==> src/rtl/data_mem_arb_pkg.sv <==
// data_mem_arb_pkg: shared FSM state and owner-select encodings for the data-memory arbiter
package data_mem_arb_pkg;
  typedef enum logic {IDLE, DMA_OWN} state_t;
  typedef enum logic [1:0] {SEL_NONE, SEL_CPU, SEL_DMA} sel_t;
endpackage

==> src/rtl/data_mem_arbiter_if.sv <==
// data_mem_arbiter_if: CPU request, DMA request and data-memory port signals of the arbiter
interface data_mem_arbiter_if #(
  parameter int ADDR_W = 32,
  parameter int DATA_W = 32
);
  logic              cpu_req;
  logic              cpu_we;
  logic [ADDR_W-1:0] cpu_addr;
  logic [DATA_W-1:0] cpu_wdata;
  logic [DATA_W-1:0] cpu_rdata;
  logic              cpu_stall;
  logic              dma_req;
  logic              dma_we;
  logic [ADDR_W-1:0] dma_addr;
  logic [DATA_W-1:0] dma_wdata;
  logic              dma_gnt;
  logic [DATA_W-1:0] dma_rdata;
  logic              dma_rvalid;
  logic              mem_re;
  logic              mem_we;
  logic [ADDR_W-1:0] mem_addr;
  logic [DATA_W-1:0] mem_wdata;
  logic [DATA_W-1:0] mem_rdata;
  modport slave (
    input  cpu_req, cpu_we, cpu_addr, cpu_wdata, dma_req, dma_we, dma_addr, dma_wdata, mem_rdata,
    output cpu_rdata, cpu_stall, dma_gnt, dma_rdata, dma_rvalid, mem_re, mem_we, mem_addr, mem_wdata
  );
  modport master (
    output cpu_req, cpu_we, cpu_addr, cpu_wdata, dma_req, dma_we, dma_addr, dma_wdata, mem_rdata,
    input  cpu_rdata, cpu_stall, dma_gnt, dma_rdata, dma_rvalid, mem_re, mem_we, mem_addr, mem_wdata
  );
endinterface

==> src/rtl/data_mem_arb_starve_cnt.sv <==
// data_mem_arb_starve_cnt: saturating count of consecutive cycles the DMA waits without a grant
module data_mem_arb_starve_cnt #(
  parameter int LIMIT = 8
) (
  input  logic clk,
  input  logic reset,
  input  logic i_wait,
  output logic o_sat
);
  localparam int W = $clog2(LIMIT + 1);
  logic [W-1:0] r_cnt;
  always_ff @(posedge clk) begin
    if (reset || !i_wait) r_cnt <= '0;
    else if (r_cnt != W'(LIMIT)) r_cnt <= r_cnt + 1'b1;
  end
  assign o_sat = r_cnt == W'(LIMIT);
endmodule

==> src/rtl/data_mem_arbiter.sv <==
// data_mem_arbiter: shares the data-memory port between the CPU MEM stage and a bursting DMA requester
// Defining DATA_MEM_ARB_FAIR_EN forces a DMA grant after STARVE_LIMIT starved cycles.
module data_mem_arbiter
  import data_mem_arb_pkg::*;
#(
  parameter int ADDR_W        = 32,
  parameter int DATA_W        = 32,
  parameter int DMA_BURST_MAX = 4,
  parameter int STARVE_LIMIT  = 8
) (
  input logic clk,
  input logic reset,
  data_mem_arbiter_if.slave bus
);
  localparam int CW = $clog2(DMA_BURST_MAX + 1);
  state_t            r_state;
  logic [CW-1:0]     r_burst_cnt;
  logic              r_dma_rvalid;
  logic [DATA_W-1:0] r_dma_rdata;
  sel_t              w_sel;
  logic              w_cont, w_force, w_dma, w_we;
  logic [ADDR_W-1:0] w_addr;
  logic [DATA_W-1:0] w_wdata;
`ifdef DATA_MEM_ARB_FAIR_EN
  data_mem_arb_starve_cnt #(.LIMIT(STARVE_LIMIT)) u_starve (
    .clk    (clk),
    .reset  (reset),
    .i_wait (bus.dma_req & ~w_dma),
    .o_sat  (w_force)
  );
`else
  assign w_force = STARVE_LIMIT < 1;
`endif
  // burst_cnt never exceeds DMA_BURST_MAX, so != is the "room left in burst" test
  always_comb begin
    w_cont  = r_state == DMA_OWN && bus.dma_req && r_burst_cnt != CW'(DMA_BURST_MAX);
    w_sel   = reset ? SEL_NONE :
              (w_cont || (bus.dma_req && (!bus.cpu_req || w_force))) ? SEL_DMA :
              bus.cpu_req ? SEL_CPU : SEL_NONE;
    w_dma   = w_sel == SEL_DMA;
    w_we    = w_dma ? bus.dma_we : bus.cpu_we;
    w_addr  = w_dma ? bus.dma_addr : bus.cpu_addr;
    w_wdata = w_dma ? bus.dma_wdata : bus.cpu_wdata;
  end
  assign bus.mem_addr   = w_addr;
  assign bus.mem_wdata  = w_wdata;
  assign bus.mem_we     = w_sel != SEL_NONE && w_we;
  assign bus.mem_re     = w_sel != SEL_NONE && !w_we;
  assign bus.cpu_rdata  = bus.mem_rdata;
  assign bus.cpu_stall  = bus.cpu_req && w_sel != SEL_CPU && !reset;
  assign bus.dma_gnt    = w_dma;
  assign bus.dma_rdata  = r_dma_rdata;
  assign bus.dma_rvalid = r_dma_rvalid;
  always_ff @(posedge clk) begin
    if (reset) begin
      r_state      <= IDLE;
      r_burst_cnt  <= '0;
      r_dma_rvalid <= 1'b0;
      r_dma_rdata  <= '0;
    end else begin
      r_state      <= w_dma ? DMA_OWN : IDLE;
      r_burst_cnt  <= !w_dma ? '0 : w_cont ? r_burst_cnt + 1'b1 : CW'(1);
      r_dma_rvalid <= w_dma && !bus.dma_we;
      if (w_dma && !bus.dma_we) r_dma_rdata <= bus.mem_rdata;
    end
  end
endmodule

==> src/flat_wrapper.sv <==
// flat-port wrapper written by rule: the top's interface ports become plain ports
module data_mem_arbiter_flat import data_mem_arb_pkg::*;
#(
  parameter int ADDR_W        = 32,
  parameter int DATA_W        = 32,
  parameter int DMA_BURST_MAX = 4,
  parameter int STARVE_LIMIT  = 8
)
  (clk, reset, bus_cpu_req, bus_cpu_we, bus_cpu_addr, bus_cpu_wdata, bus_dma_req, bus_dma_we, bus_dma_addr, bus_dma_wdata, bus_mem_rdata, bus_cpu_rdata, bus_cpu_stall, bus_dma_gnt, bus_dma_rdata, bus_dma_rvalid, bus_mem_re, bus_mem_we, bus_mem_addr, bus_mem_wdata);
  data_mem_arbiter_if #(.ADDR_W(ADDR_W), .DATA_W(DATA_W)) bus_i ();
  input logic clk;
  input logic reset;
  input wire logic [$bits(bus_i.cpu_req)-1:0] bus_cpu_req;
  input wire logic [$bits(bus_i.cpu_we)-1:0] bus_cpu_we;
  input wire logic [$bits(bus_i.cpu_addr)-1:0] bus_cpu_addr;
  input wire logic [$bits(bus_i.cpu_wdata)-1:0] bus_cpu_wdata;
  input wire logic [$bits(bus_i.dma_req)-1:0] bus_dma_req;
  input wire logic [$bits(bus_i.dma_we)-1:0] bus_dma_we;
  input wire logic [$bits(bus_i.dma_addr)-1:0] bus_dma_addr;
  input wire logic [$bits(bus_i.dma_wdata)-1:0] bus_dma_wdata;
  input wire logic [$bits(bus_i.mem_rdata)-1:0] bus_mem_rdata;
  output wire logic [$bits(bus_i.cpu_rdata)-1:0] bus_cpu_rdata;
  output wire logic [$bits(bus_i.cpu_stall)-1:0] bus_cpu_stall;
  output wire logic [$bits(bus_i.dma_gnt)-1:0] bus_dma_gnt;
  output wire logic [$bits(bus_i.dma_rdata)-1:0] bus_dma_rdata;
  output wire logic [$bits(bus_i.dma_rvalid)-1:0] bus_dma_rvalid;
  output wire logic [$bits(bus_i.mem_re)-1:0] bus_mem_re;
  output wire logic [$bits(bus_i.mem_we)-1:0] bus_mem_we;
  output wire logic [$bits(bus_i.mem_addr)-1:0] bus_mem_addr;
  output wire logic [$bits(bus_i.mem_wdata)-1:0] bus_mem_wdata;
  assign bus_i.cpu_req = bus_cpu_req;
  assign bus_i.cpu_we = bus_cpu_we;
  assign bus_i.cpu_addr = bus_cpu_addr;
  assign bus_i.cpu_wdata = bus_cpu_wdata;
  assign bus_i.dma_req = bus_dma_req;
  assign bus_i.dma_we = bus_dma_we;
  assign bus_i.dma_addr = bus_dma_addr;
  assign bus_i.dma_wdata = bus_dma_wdata;
  assign bus_i.mem_rdata = bus_mem_rdata;
  assign bus_cpu_rdata = bus_i.cpu_rdata;
  assign bus_cpu_stall = bus_i.cpu_stall;
  assign bus_dma_gnt = bus_i.dma_gnt;
  assign bus_dma_rdata = bus_i.dma_rdata;
  assign bus_dma_rvalid = bus_i.dma_rvalid;
  assign bus_mem_re = bus_i.mem_re;
  assign bus_mem_we = bus_i.mem_we;
  assign bus_mem_addr = bus_i.mem_addr;
  assign bus_mem_wdata = bus_i.mem_wdata;
  data_mem_arbiter #(.ADDR_W(ADDR_W), .DATA_W(DATA_W), .DMA_BURST_MAX(DMA_BURST_MAX), .STARVE_LIMIT(STARVE_LIMIT)) u_core (.clk(clk), .reset(reset), .bus(bus_i));
endmodule
==> config.mk <==
export PLATFORM = ihp-sg13g2
export DESIGN_NAME = data_mem_arbiter_flat
export DESIGN_NICKNAME = d
export VERILOG_FILES = /design/src/rtl/data_mem_arb_pkg.sv /design/src/rtl/data_mem_arbiter_if.sv /design/src/rtl/data_mem_arb_starve_cnt.sv /design/src/rtl/data_mem_arbiter.sv /design/src/flat_wrapper.sv
export SDC_FILE = /design/constraint.sdc
export NUM_CORES = 1
export LEC_CHECK = 0
export ABC_AREA = 1
export BUFFER_PORTS_ARGS = -buffer_cell sg13g2_buf_2
export CAP_MARGIN = 20
export CORE_UTILIZATION = 30
export DETAILED_ROUTE_END_ITERATION = 12
export PLACE_DENSITY = 0.7
export SYNTH_ARGS = -nofsm -noshare
export SYNTH_HDL_FRONTEND = slang
export SYNTH_SLANG_ARGS = --single-unit
==> constraint.sdc <==
create_clock -name clk -period 3.1 [get_ports clk]
set_clock_uncertainty 0.15 [all_clocks]
set_input_delay 0.31 -clock clk [delete_from_list [all_inputs] [get_ports clk]]
set_output_delay 0.31 -clock clk [all_outputs]
set_load 0.005 [all_outputs]
==> reports/metrics.cfg, run 1 <==
[sta]
fmax_mhz = 462
whs_ps = 131
final.setup.worst_slack_ps = 936
worst_slew_pin_slew_ps = 246
fin_crit_sh_pct = 69.8
maxSlewHeadroom_pct = 90.2
setup_viol = 0
tns_ps = 0
hold_violations = 0
drv_fanout = 0
period_needed_ps = 2160
rsz0062_at_grt = false
final-max-slew-violation-count = 0

[synthesis]
synthCells = 340
yosys.area_share.xor_xnor_pct = 0.283
synth_comb_area_leader = simple AND/OR/NAND/NOR gates
ys_types = 21
synthFlopType = dfrbpq_1
yosys.area_share.simple_pct = 27.5
ys_seq_elements = 37
yosys_warnings = 1
netlist_area_sq_um = 5130
yosysSeqAreaShare_pct = 35.3
yosys-top-cells-area = dfrbpq_1 35%, mux2_1 23%, nand2b_2 8.5%
synth_compound_area_share_pct = 0.388
synth_top_area_share_pct = 35.3
synth_common_cells = 64 x mux2_1, 38 x buf_1, 37 x dfrbpq_1, 37 x inv_1, 36 x nand2_1
yosysTopAreaCell = dfrbpq_1
synth.area.mux_share_pct = 22.6
syn_avg_cell_area_sq_um = 15.1
yosysMostFrequentCell = mux2_1

[clock_network]
cts_tree = done
cts_max_level = 3
cts_buffers = 9
path_clk_slew_ps = 40
hold_buffers = 0
clock_tree.buffer_depth = 2
clk_latency_ps = 230
clock-sinks = 37
cts-resized-gates = 0
postCtsSetupRepairBufs = 0
cts-root-buf = buf_4

[worst_hold_path]
min-delay-start = reset
hold_path_end = u_core.bus.dma_rdata[12]
min_path_cells = 4
hold_path.class = input pin to flop

[job]
drv_cap = 0

[placed_design]
dp.cells = 653
globalplace.congestion = 0.634
dp_slack_ps = 922
numPortBuffers = 298
dp_hpwl_um = 16700
place_area_sq_um = 7840

[final_layout]
num_antenna_cells = 0
post-route-util_pct = 47.6
area_growth_pct = 55.5
n_fill_cell = 1038
stdcell_count = 665
register_area_sq_um = 1810
design_area_sq_um = 7990
multi_input_area_sq_um = 2610
drive_gt1_share_pct = 51.7
nets = 830

[critical_path]
r2r-end = u_core.bus.dma_rdata[22]
required_ps = 2640
cp-end-kind = output pin
cp_data_arrival_time_ps = 1700
rrSetupSlack_ps = 1320
rr_startpoint = u_core.r_burst_cnt[0]
worstPathMaxFanout = 8
rr_worst_depth = 10
worstSetupPathType = input pin to output pin
worstSetupStartpointType = input pin

[run_status]
status = complete, no violations

[die]
fp.dieH_um = 166
tap_cells = 0
initial_utilization_pct = 30.6
die_x_um = 166
pin_count = 299
coreArea_sq_um = 16800
rows = 34
fp.dieArea_sq_um = 27500

[grt]
grt_first_pass_wirelength_um = 26900
antenna_found_initial = 0
grt_max_degree = 9
groute.usage.overall_pct = 8.87
grt_pass1_vias = 3516
overflow = 0

[routing]
dr.pass1.iters = 4
drc = 0
wire_per_inst_um = 27.9
metal2_length_um = 10900
drtAntennaViolNets = 0
via_per_inst = 4.81
wl_metal3_um = 7320
vias = 3197
drtIter0Drc = 129
wl_um = 18600
dr_wl_metal4_um = 241

[pwr]
pwr_density_cell_nw_per_um2 = 151
ir_worst_vdd_mv = 1.94
finalPower_mw = 1.20
power_leakage_nw = 599

-- flip-flops by register name, indices dropped and copies added (netlist names) --
signal                 count
u_core.r_state             1
u_core.bus.dma_rvalid      1
u_core.bus.dma_rdata      32
u_core.r_burst_cnt         3
-- critical path: stages --
cell and delay [ps]:
buf_2 70, inv_4 40, buf_1 130, nor2b_2 140
nand2_2 110, nand2_2 130, buf_4 150, buf_1 160
buf_2 190, mux2_1 190, buf_2 80
-- how the worst max path moves through the flow --
| stage | depth (start not counted) | slack, ps | from | to |
|---|---|---|---|---|
| after floorplan | 8 | 1630 | reset | bus_mem_addr[10] |
| after global placement | 11 | 1000 | reset | bus_mem_wdata[26] |
| after detailed placement | 11 | 920 | reset | bus_mem_wdata[24] |
| after CTS | 11 | 910 | reset | bus_mem_wdata[24] |
| after global routing | 11 | 780 | reset | bus_mem_wdata[25] |
| final | 11 | 940 | reset | bus_mem_wdata[24] |
-- power by group --
| part | total, mW | switching [mW] | internal (mW) |
|---|---|---|---|
| logic | 0.307 | 0.123 | 0.184 |
| clock network | 0.222 | 0.112 | 0.109 |
| registers | 0.676 | 0.00604 | 0.670 |
| total | 1.20 | 0.241 | 0.963 |
-- cells in the final DEF (no fill, tap or decap), drive strengths merged --
cell	synthesis	layout
xor2	1	1
nor2b	33	33
buf	52	338
nand3	33	33
tiehi	1	37
dfrbpq	37	37
nand2	39	39
nand2b	32	32
mux2	64	64
o21ai	1	1
nor2	6	6
inv	38	41
nor3	2	2
a22oi	1	1
-- cell type report --
type                            count  share of cell area, %
Sequential cell                    37                   22.7
Inverter                           38                   2.66
Tie cell                           37                   3.36
Clock buffer                        9                   1.64
Clock inverter                      3                  0.204
Timing Repair Buffer              329                   36.8
Multi-Input combinational cell    212                   32.7
-- routing by layer --
metal | share of wire, % | GRT usage [%] | vias up
Metal5 | 0.46 | 0 | -
Metal3 | 39 | 13.0 | 46
Metal2 | 59 | 23.8 | 1460
Metal4 | 1.3 | 0 | 2
Metal1 | - | - | 1689
-- cell families (layout without fill, tap and decap cells) --
| logic type | after synthesis | in the layout |
|---|---|---|
| AOI/OAI and AO/OA | 2 | 2 |
| xor gates and xnor gates | 1 | 1 |
| buffers and inverters | 90 | 379 |
| DFF | 37 | 37 |
| muxes | 64 | 64 |
| other | 1 | 37 |
| and+or+nand+nor | 145 | 145 |
No activity file was read; power rests on OpenSTA's default activity.
==> run 2, diff against run 1 <==
- clock period: 3.1 -> 2.1 ns (I/O delays scaled with it)
==> run 2 against run 1 <==
  * Sequential power rose by 48%
  * Largest power group unchanged
  * Global-route usage fell by 0.16 points
  * Power rose by 48%
==> reports/metrics.cfg, run 2 (synthesis results as in run 1) <==
[die]
pin_count = 299  ; unchanged
die_x_um = 166  ; unchanged
tap_cells = 0  ; unchanged
fp.dieArea_sq_um = 27500  ; unchanged
rows = 34  ; unchanged
fp.dieH_um = 166  ; unchanged
initial_utilization_pct = 30.6  ; unchanged
coreArea_sq_um = 16800  ; unchanged

[routing]
drtAntennaViolNets = 0  ; unchanged
top_layer_used = Metal4  ; was Metal5
dr.pass1.iters = 4  ; unchanged
wl_metal3_um = 7550  ; was 7320 um
drc = 0  ; unchanged
wl_um = 18500  ; was 18,600 um
wire_per_inst_um = 27.7  ; was 27.9 um
metal2_length_um = 10600  ; was 10,900 um
drtIter0Drc = 144  ; was 129
vias = 3210  ; was 3,197
dr_wl_metal4_um = 283  ; was 241 um
via_per_inst = 4.81  ; about the same

[critical_path]
worstPathMaxFanout = 8  ; unchanged
required_ps = 1740  ; was 2640 ps
rr_startpoint = u_core.r_burst_cnt[0]  ; unchanged
cp_data_arrival_time_ps = 1470  ; was 1700 ps
worstSetupPathType = flop to output pin  ; was input pin to output pin
cp-end-kind = output pin  ; unchanged
worstSetupStartpointType = flop  ; was input pin
r2r-end = u_core.bus.dma_rdata[28]  ; was u_core.bus.dma_rdata[22]
rr_worst_depth = 9  ; was 10
rrSetupSlack_ps = 590  ; was 1320 ps

[sta]
final.setup.worst_slack_ps = 270  ; was 936 ps
worst_slew_pin_slew_ps = 240  ; was 246 ps
whs_ps = 34.4  ; was 131 ps
fin_crit_sh_pct = 87.2
maxSlewHeadroom_pct = 90.4  ; was 90.2%
rsz0062_at_grt = false  ; unchanged
setup_viol = 0  ; unchanged
final-max-slew-violation-count = 0  ; unchanged
drv_fanout = 0  ; unchanged
tns_ps = 0  ; unchanged
period_needed_ps = 1830
fmax_mhz = 546
hold_violations = 0  ; unchanged

[clock_network]
cts_tree = done  ; unchanged
clock_tree.buffer_depth = 2  ; unchanged
cts_max_level = 3  ; unchanged
hold_buffers = 0  ; unchanged
cts-resized-gates = 0  ; unchanged
clk_latency_ps = 230  ; about the same
path_clk_slew_ps = 40  ; about the same
postCtsSetupRepairBufs = 0  ; unchanged
cts_buffers = 9  ; unchanged
cts-root-buf = buf_4  ; unchanged
clock-sinks = 37  ; unchanged

[grt]
overflow = 0  ; unchanged
groute.usage.overall_pct = 8.71  ; was 8.87%
antenna_found_initial = 0  ; unchanged
grt_pass1_vias = 3403  ; was 3,516
grt_max_degree = 9  ; unchanged
grt_first_pass_wirelength_um = 26400  ; was 26,900 um

[final_layout]
design_area_sq_um = 8020  ; was 7990 sq um
multi_input_area_sq_um = 2610  ; unchanged
largest_reg_flops = 32  ; unchanged
final_common_cell = buf_2  ; unchanged
n_fill_cell = 1048  ; was 1,038
nets = 832  ; was 830
mostFrequentLayoutCells = 303 x buf_2, 64 x mux2_1, 40 x inv_1, 37 x dfrbpq_1, 37 x tiehi  ; was 299 x buf_2, 64 x mux2_1, 40 x inv_1, 37 x dfrbpq_1, 37 x tiehi
register_area_sq_um = 1810  ; unchanged
post-route-util_pct = 47.8  ; was 47.6%
num_antenna_cells = 0  ; unchanged
area_growth_pct = 56.1  ; was 55.5%
drive_gt1_share_pct = 52.2  ; was 51.7%

[placed_design]
place_area_sq_um = 7870  ; was 7840 sq um
numPortBuffers = 298  ; unchanged
dp_slack_ps = 393  ; was 922 ps
globalplace.congestion = 0.628  ; was 0.634
dp_hpwl_um = 16500  ; was 16,700 um

[pwr]
pwr_density_cell_nw_per_um2 = 223  ; was 151 nW/um^2
p_switching_uw = 362  ; was 241 uW
combPwrFrac_pct = 25.5  ; about the same
power_frac_clock_pct = 18.7  ; was 18.4%
power_leakage_nw = 598  ; was 599 nW
p_seq_share_pct = 55.8  ; was 56.1%
switching_share_pct = 20.3  ; was 20.0%
ir_worst_vdd_mv = 2.64  ; was 1.94 mV
intPower_mw = 1.42  ; was 963 uW

[run_status]
status = complete, no violations  ; unchanged

[worst_hold_path]
hold_path_end = u_core.bus.dma_rdata[30]  ; was u_core.bus.dma_rdata[12]
min_path_cells = 4  ; unchanged
min-delay-start = reset  ; unchanged
hold_path.class = input pin to flop  ; unchanged

[job]
drv_cap = 0  ; unchanged

[run 2: changes by cell type in the layout (fill, tap and decap cells not counted)]
| cell | previous run | this run |
|---|---|---|
| buf_1 | 29 | 27 |
| buf_2 | 299 | 303 |
| buf_8 | 0 | 1 |
| buf_4 | 10 | 9 |
[run 2: per-layer routing]
metal / global-route usage (%) / up-vias
Metal2: 23.1 / 1474
Metal1: - / 1691
Metal4: 0 / 0
Metal5: 0 / -
Metal3: 12.9 / 45
[run 2: layout make-up]
class	count	share of cell area, %
timing repair buffer	331	37.0
multi-input combinational	212	32.5
sequential	37	22.6
tie	37	3.35
inverter	38	2.65
clock buffer	9	1.63
clock inverter	3	0.204
[run 2: through the flow]
step / total power [mW] / std cells
floorplan: 1.22 / 376
global placement: 1.45 / 653
detailed placement: 1.46 / 655
CTS: 1.80 / 667
global route: 1.87 / 667
finish: 1.79 / 667
[run 2: worst max-delay path by stage]
stage                               start                 to  slack [ps]  depth (start not counted)
floorplan                           reset   bus_mem_addr[10]         830                          8
global placement                    reset    bus_mem_addr[9]         520                          9
detailed placement                  reset  bus_mem_wdata[13]         390                         10
CTS                        u_core.r_state  bus_mem_wdata[13]         260                          9
global route        u_core.r_burst_cnt[0]  bus_mem_wdata[15]         140                          9
finish                     u_core.r_state  bus_mem_wdata[13]         270                          9
[run 2: worst max-delay path, cell delays in order (launching register included)]
cell and delay, ps:
dfrbpq_1 180, nand2_1 80, nor2b_2 60, nand2_2 110, nand2_2 110, buf_8 110, buf_2 70, buf_1 210
mux2_1 230, buf_2 90
[run 2: power by group through the flow]
stage                     sequential, mW  combinational [mW]  clock, mW
after global routing               0.999               0.492      0.374
final                              0.998               0.455      0.334
after floorplan                     1.01               0.212          0
after CTS                          0.998               0.456      0.349
after global placement              1.01               0.445          0
after detailed placement            1.01               0.454          0
==> run 3, diff against run 2 <==
- SETUP_SLACK_MARGIN: not set -> 0.4
==> run 3 against run 2 <==
  * Sequential cell count did not move
  * Combinational power rose by 0.9%
  * Final cell count rose by 0.90%
  * Critical path depth fell by 1
  * Largest cell class unchanged
  * Critical endpoint is now bus_mem_addr[21]
  * Sequential share of layout area fell by 0.17 points
  * Critical path type unchanged
  * First-iteration DRC count fell by 10%
  * Highest routed layer unchanged
  * Wire length rose by 0.27%
==> reports/metrics.cfg, run 3 (synthesis results as in run 1) <==
[final_layout]
area_growth_pct = 57.4  ; was 56.1%
mostFrequentLayoutCells = 305 x buf_2, 64 x mux2_1, 40 x inv_1, 37 x tiehi  ; was 303 x buf_2, 64 x mux2_1, 40 x inv_1, 37 x dfrbpq_1, 37 x tiehi
drive_gt1_share_pct = 52.6  ; was 52.2%
nets = 838  ; was 832
final_common_cell = buf_2  ; unchanged
num_antenna_cells = 0  ; unchanged
n_fill_cell = 1048  ; unchanged
largest_reg_flops = 32  ; unchanged
design_area_sq_um = 8080  ; was 8020 sq um

[critical_path]
worstSetupStartpointType = flop  ; unchanged
crit_chain = nand2_1 > nor2b_2 > nand2_2 > nand2_2 > buf_4 > buf_2 > mux2_1 > buf_2  ; was nand2_1 > nor2b_2 > nand2_2 > nand2_2 > buf_8 > buf_2 > buf_1 > mux2_1 > buf_2
worstSetupPathType = flop to output pin  ; unchanged
rr_worst_depth = 10  ; was 9
worstPathMaxFanout = 8  ; unchanged
crit_path_top_delay_cell = mux2_1  ; unchanged
cp-end-kind = output pin  ; unchanged
slowest_delay_ps = 200  ; was 230 ps
cp_data_arrival_time_ps = 1260  ; was 1470 ps
required_ps = 1740  ; about the same

[job]
drv_cap = 0  ; unchanged

[die]
pin_count = 299  ; unchanged
fp.dieArea_sq_um = 27500  ; unchanged
tap_cells = 0  ; unchanged
die_x_um = 166  ; unchanged
initial_utilization_pct = 30.6  ; unchanged
rows = 34  ; unchanged
coreArea_sq_um = 16800  ; unchanged
fp.dieH_um = 166  ; unchanged

[clock_network]
path_clk_slew_ps = 40  ; about the same
clock-sinks = 37  ; unchanged
cts_buffers = 9  ; unchanged
cts_max_level = 3  ; unchanged
clk_latency_ps = 230  ; about the same
cts-root-buf = buf_4  ; unchanged
cts_tree = done  ; unchanged
clock_tree.buffer_depth = 2  ; unchanged

[sta]
fin_crit_sh_pct = 77.2  ; was 87.2%
setup_viol = 0  ; unchanged
worst_slew_pin_slew_ps = 240  ; about the same
final-max-slew-violation-count = 0  ; unchanged
fmax_mhz = 617  ; was 546 MHz
hold_violations = 0  ; unchanged
tns_ps = 0  ; unchanged
maxSlewHeadroom_pct = 90.4  ; about the same
drv_fanout = 0  ; unchanged
period_needed_ps = 1620  ; was 1830 ps
rsz0062_at_grt = true  ; was false

[routing]
drtIter0Drc = 129  ; was 144
drtAntennaViolNets = 0  ; unchanged
wl_metal3_um = 7540  ; was 7550 um
via_per_inst = 4.78  ; was 4.81
wire_per_inst_um = 27.5  ; was 27.7 um
metal2_length_um = 10600  ; about the same
drc = 0  ; unchanged
dr.pass1.iters = 4  ; unchanged
dr_wl_metal4_um = 348  ; was 283 um
wl_um = 18500  ; about the same
vias = 3218  ; was 3,210

[placed_design]
numPortBuffers = 298  ; unchanged
place_area_sq_um = 7870  ; unchanged
globalplace.congestion = 0.628  ; unchanged
dp_hpwl_um = 16500  ; unchanged

[pwr]
power_leakage_nw = 595  ; was 598 nW
pwr_density_cell_nw_per_um2 = 222  ; was 223 nW/um^2
ir_worst_vdd_mv = 2.09  ; was 2.64 mV

[run_status]
status = complete, no violations  ; unchanged

[grt]
grt_first_pass_wirelength_um = 26500  ; was 26,400 um
groute.usage.overall_pct = 8.74  ; was 8.71%
antenna_found_initial = 0  ; unchanged
grt_max_degree = 9  ; unchanged
grt_pass1_vias = 3404  ; was 3,403
overflow = 0  ; unchanged

[worst_hold_path]
hold_path.class = input pin to flop  ; unchanged
min_path_cells = 4  ; unchanged

[run 3: timing repair]
action	CTS	global route
setup buffers	4	2
setup endpoints to repair	49	53
resized for setup	5	3
hold buffers	0	0
[run 3: through the flow]
stage	hold WS (ps)	cells	worst slack (ps)	utilization [%]	total power [mW]
after global placement	141	653	518	46.8	1.45
final	37.1	673	479	48.2	1.79
after CTS	23.7	671	416	48.0	1.81
after global routing	26.9	673	401	48.2	1.87
after detailed placement	174	655	393	46.9	1.46
after floorplan	121	376	828	-	1.22
[run 3: cell type report]
type	instances	area, sq um	area share [%]
Inverter	38	212	2.63
Timing Repair Buffer	337	3030	37.5
Clock buffer	9	131	1.62
Sequential cell	37	1810	22.4
Clock inverter	3	16.3	0.202
Multi-Input combinational cell	212	2610	32.3
Tie cell	37	269	3.32
[run 3: final timing paths]
kind	end	slack, ps	startpoint
worst min register to register	u_core.r_burst_cnt[1]	170	u_core.r_burst_cnt[1]
worst max register to register	u_core.bus.dma_rdata[28]	620	u_core.r_burst_cnt[0]
worst min-delay path	u_core.bus.dma_rdata[30]	40	reset
worst max-delay path	bus_mem_addr[21]	480	u_core.r_state
[run 3: power breakdown]
group | internal [mW] | total (mW) | switching, mW
combinational | 0.277 | 0.459 | 0.182
sequential | 0.989 | 0.999 | 0.00942
clock | 0.161 | 0.335 | 0.173
total | 1.43 | 1.79 | 0.364
[run 3: worst max-delay path, delay by kind of cell, from the launching register on]
kind                   cells  cell delay [ps]
and+or+nand+nor            4              280
muxes                      1              200
buffers and inverters      3              380
DFF                        1              180
[run 3: per-layer routing]
metal   part of all wire (%)  GRT usage (%)
Metal2                    57           23.2
Metal4                   1.9              0
Metal3                    41           12.9
Metal5                     0              0
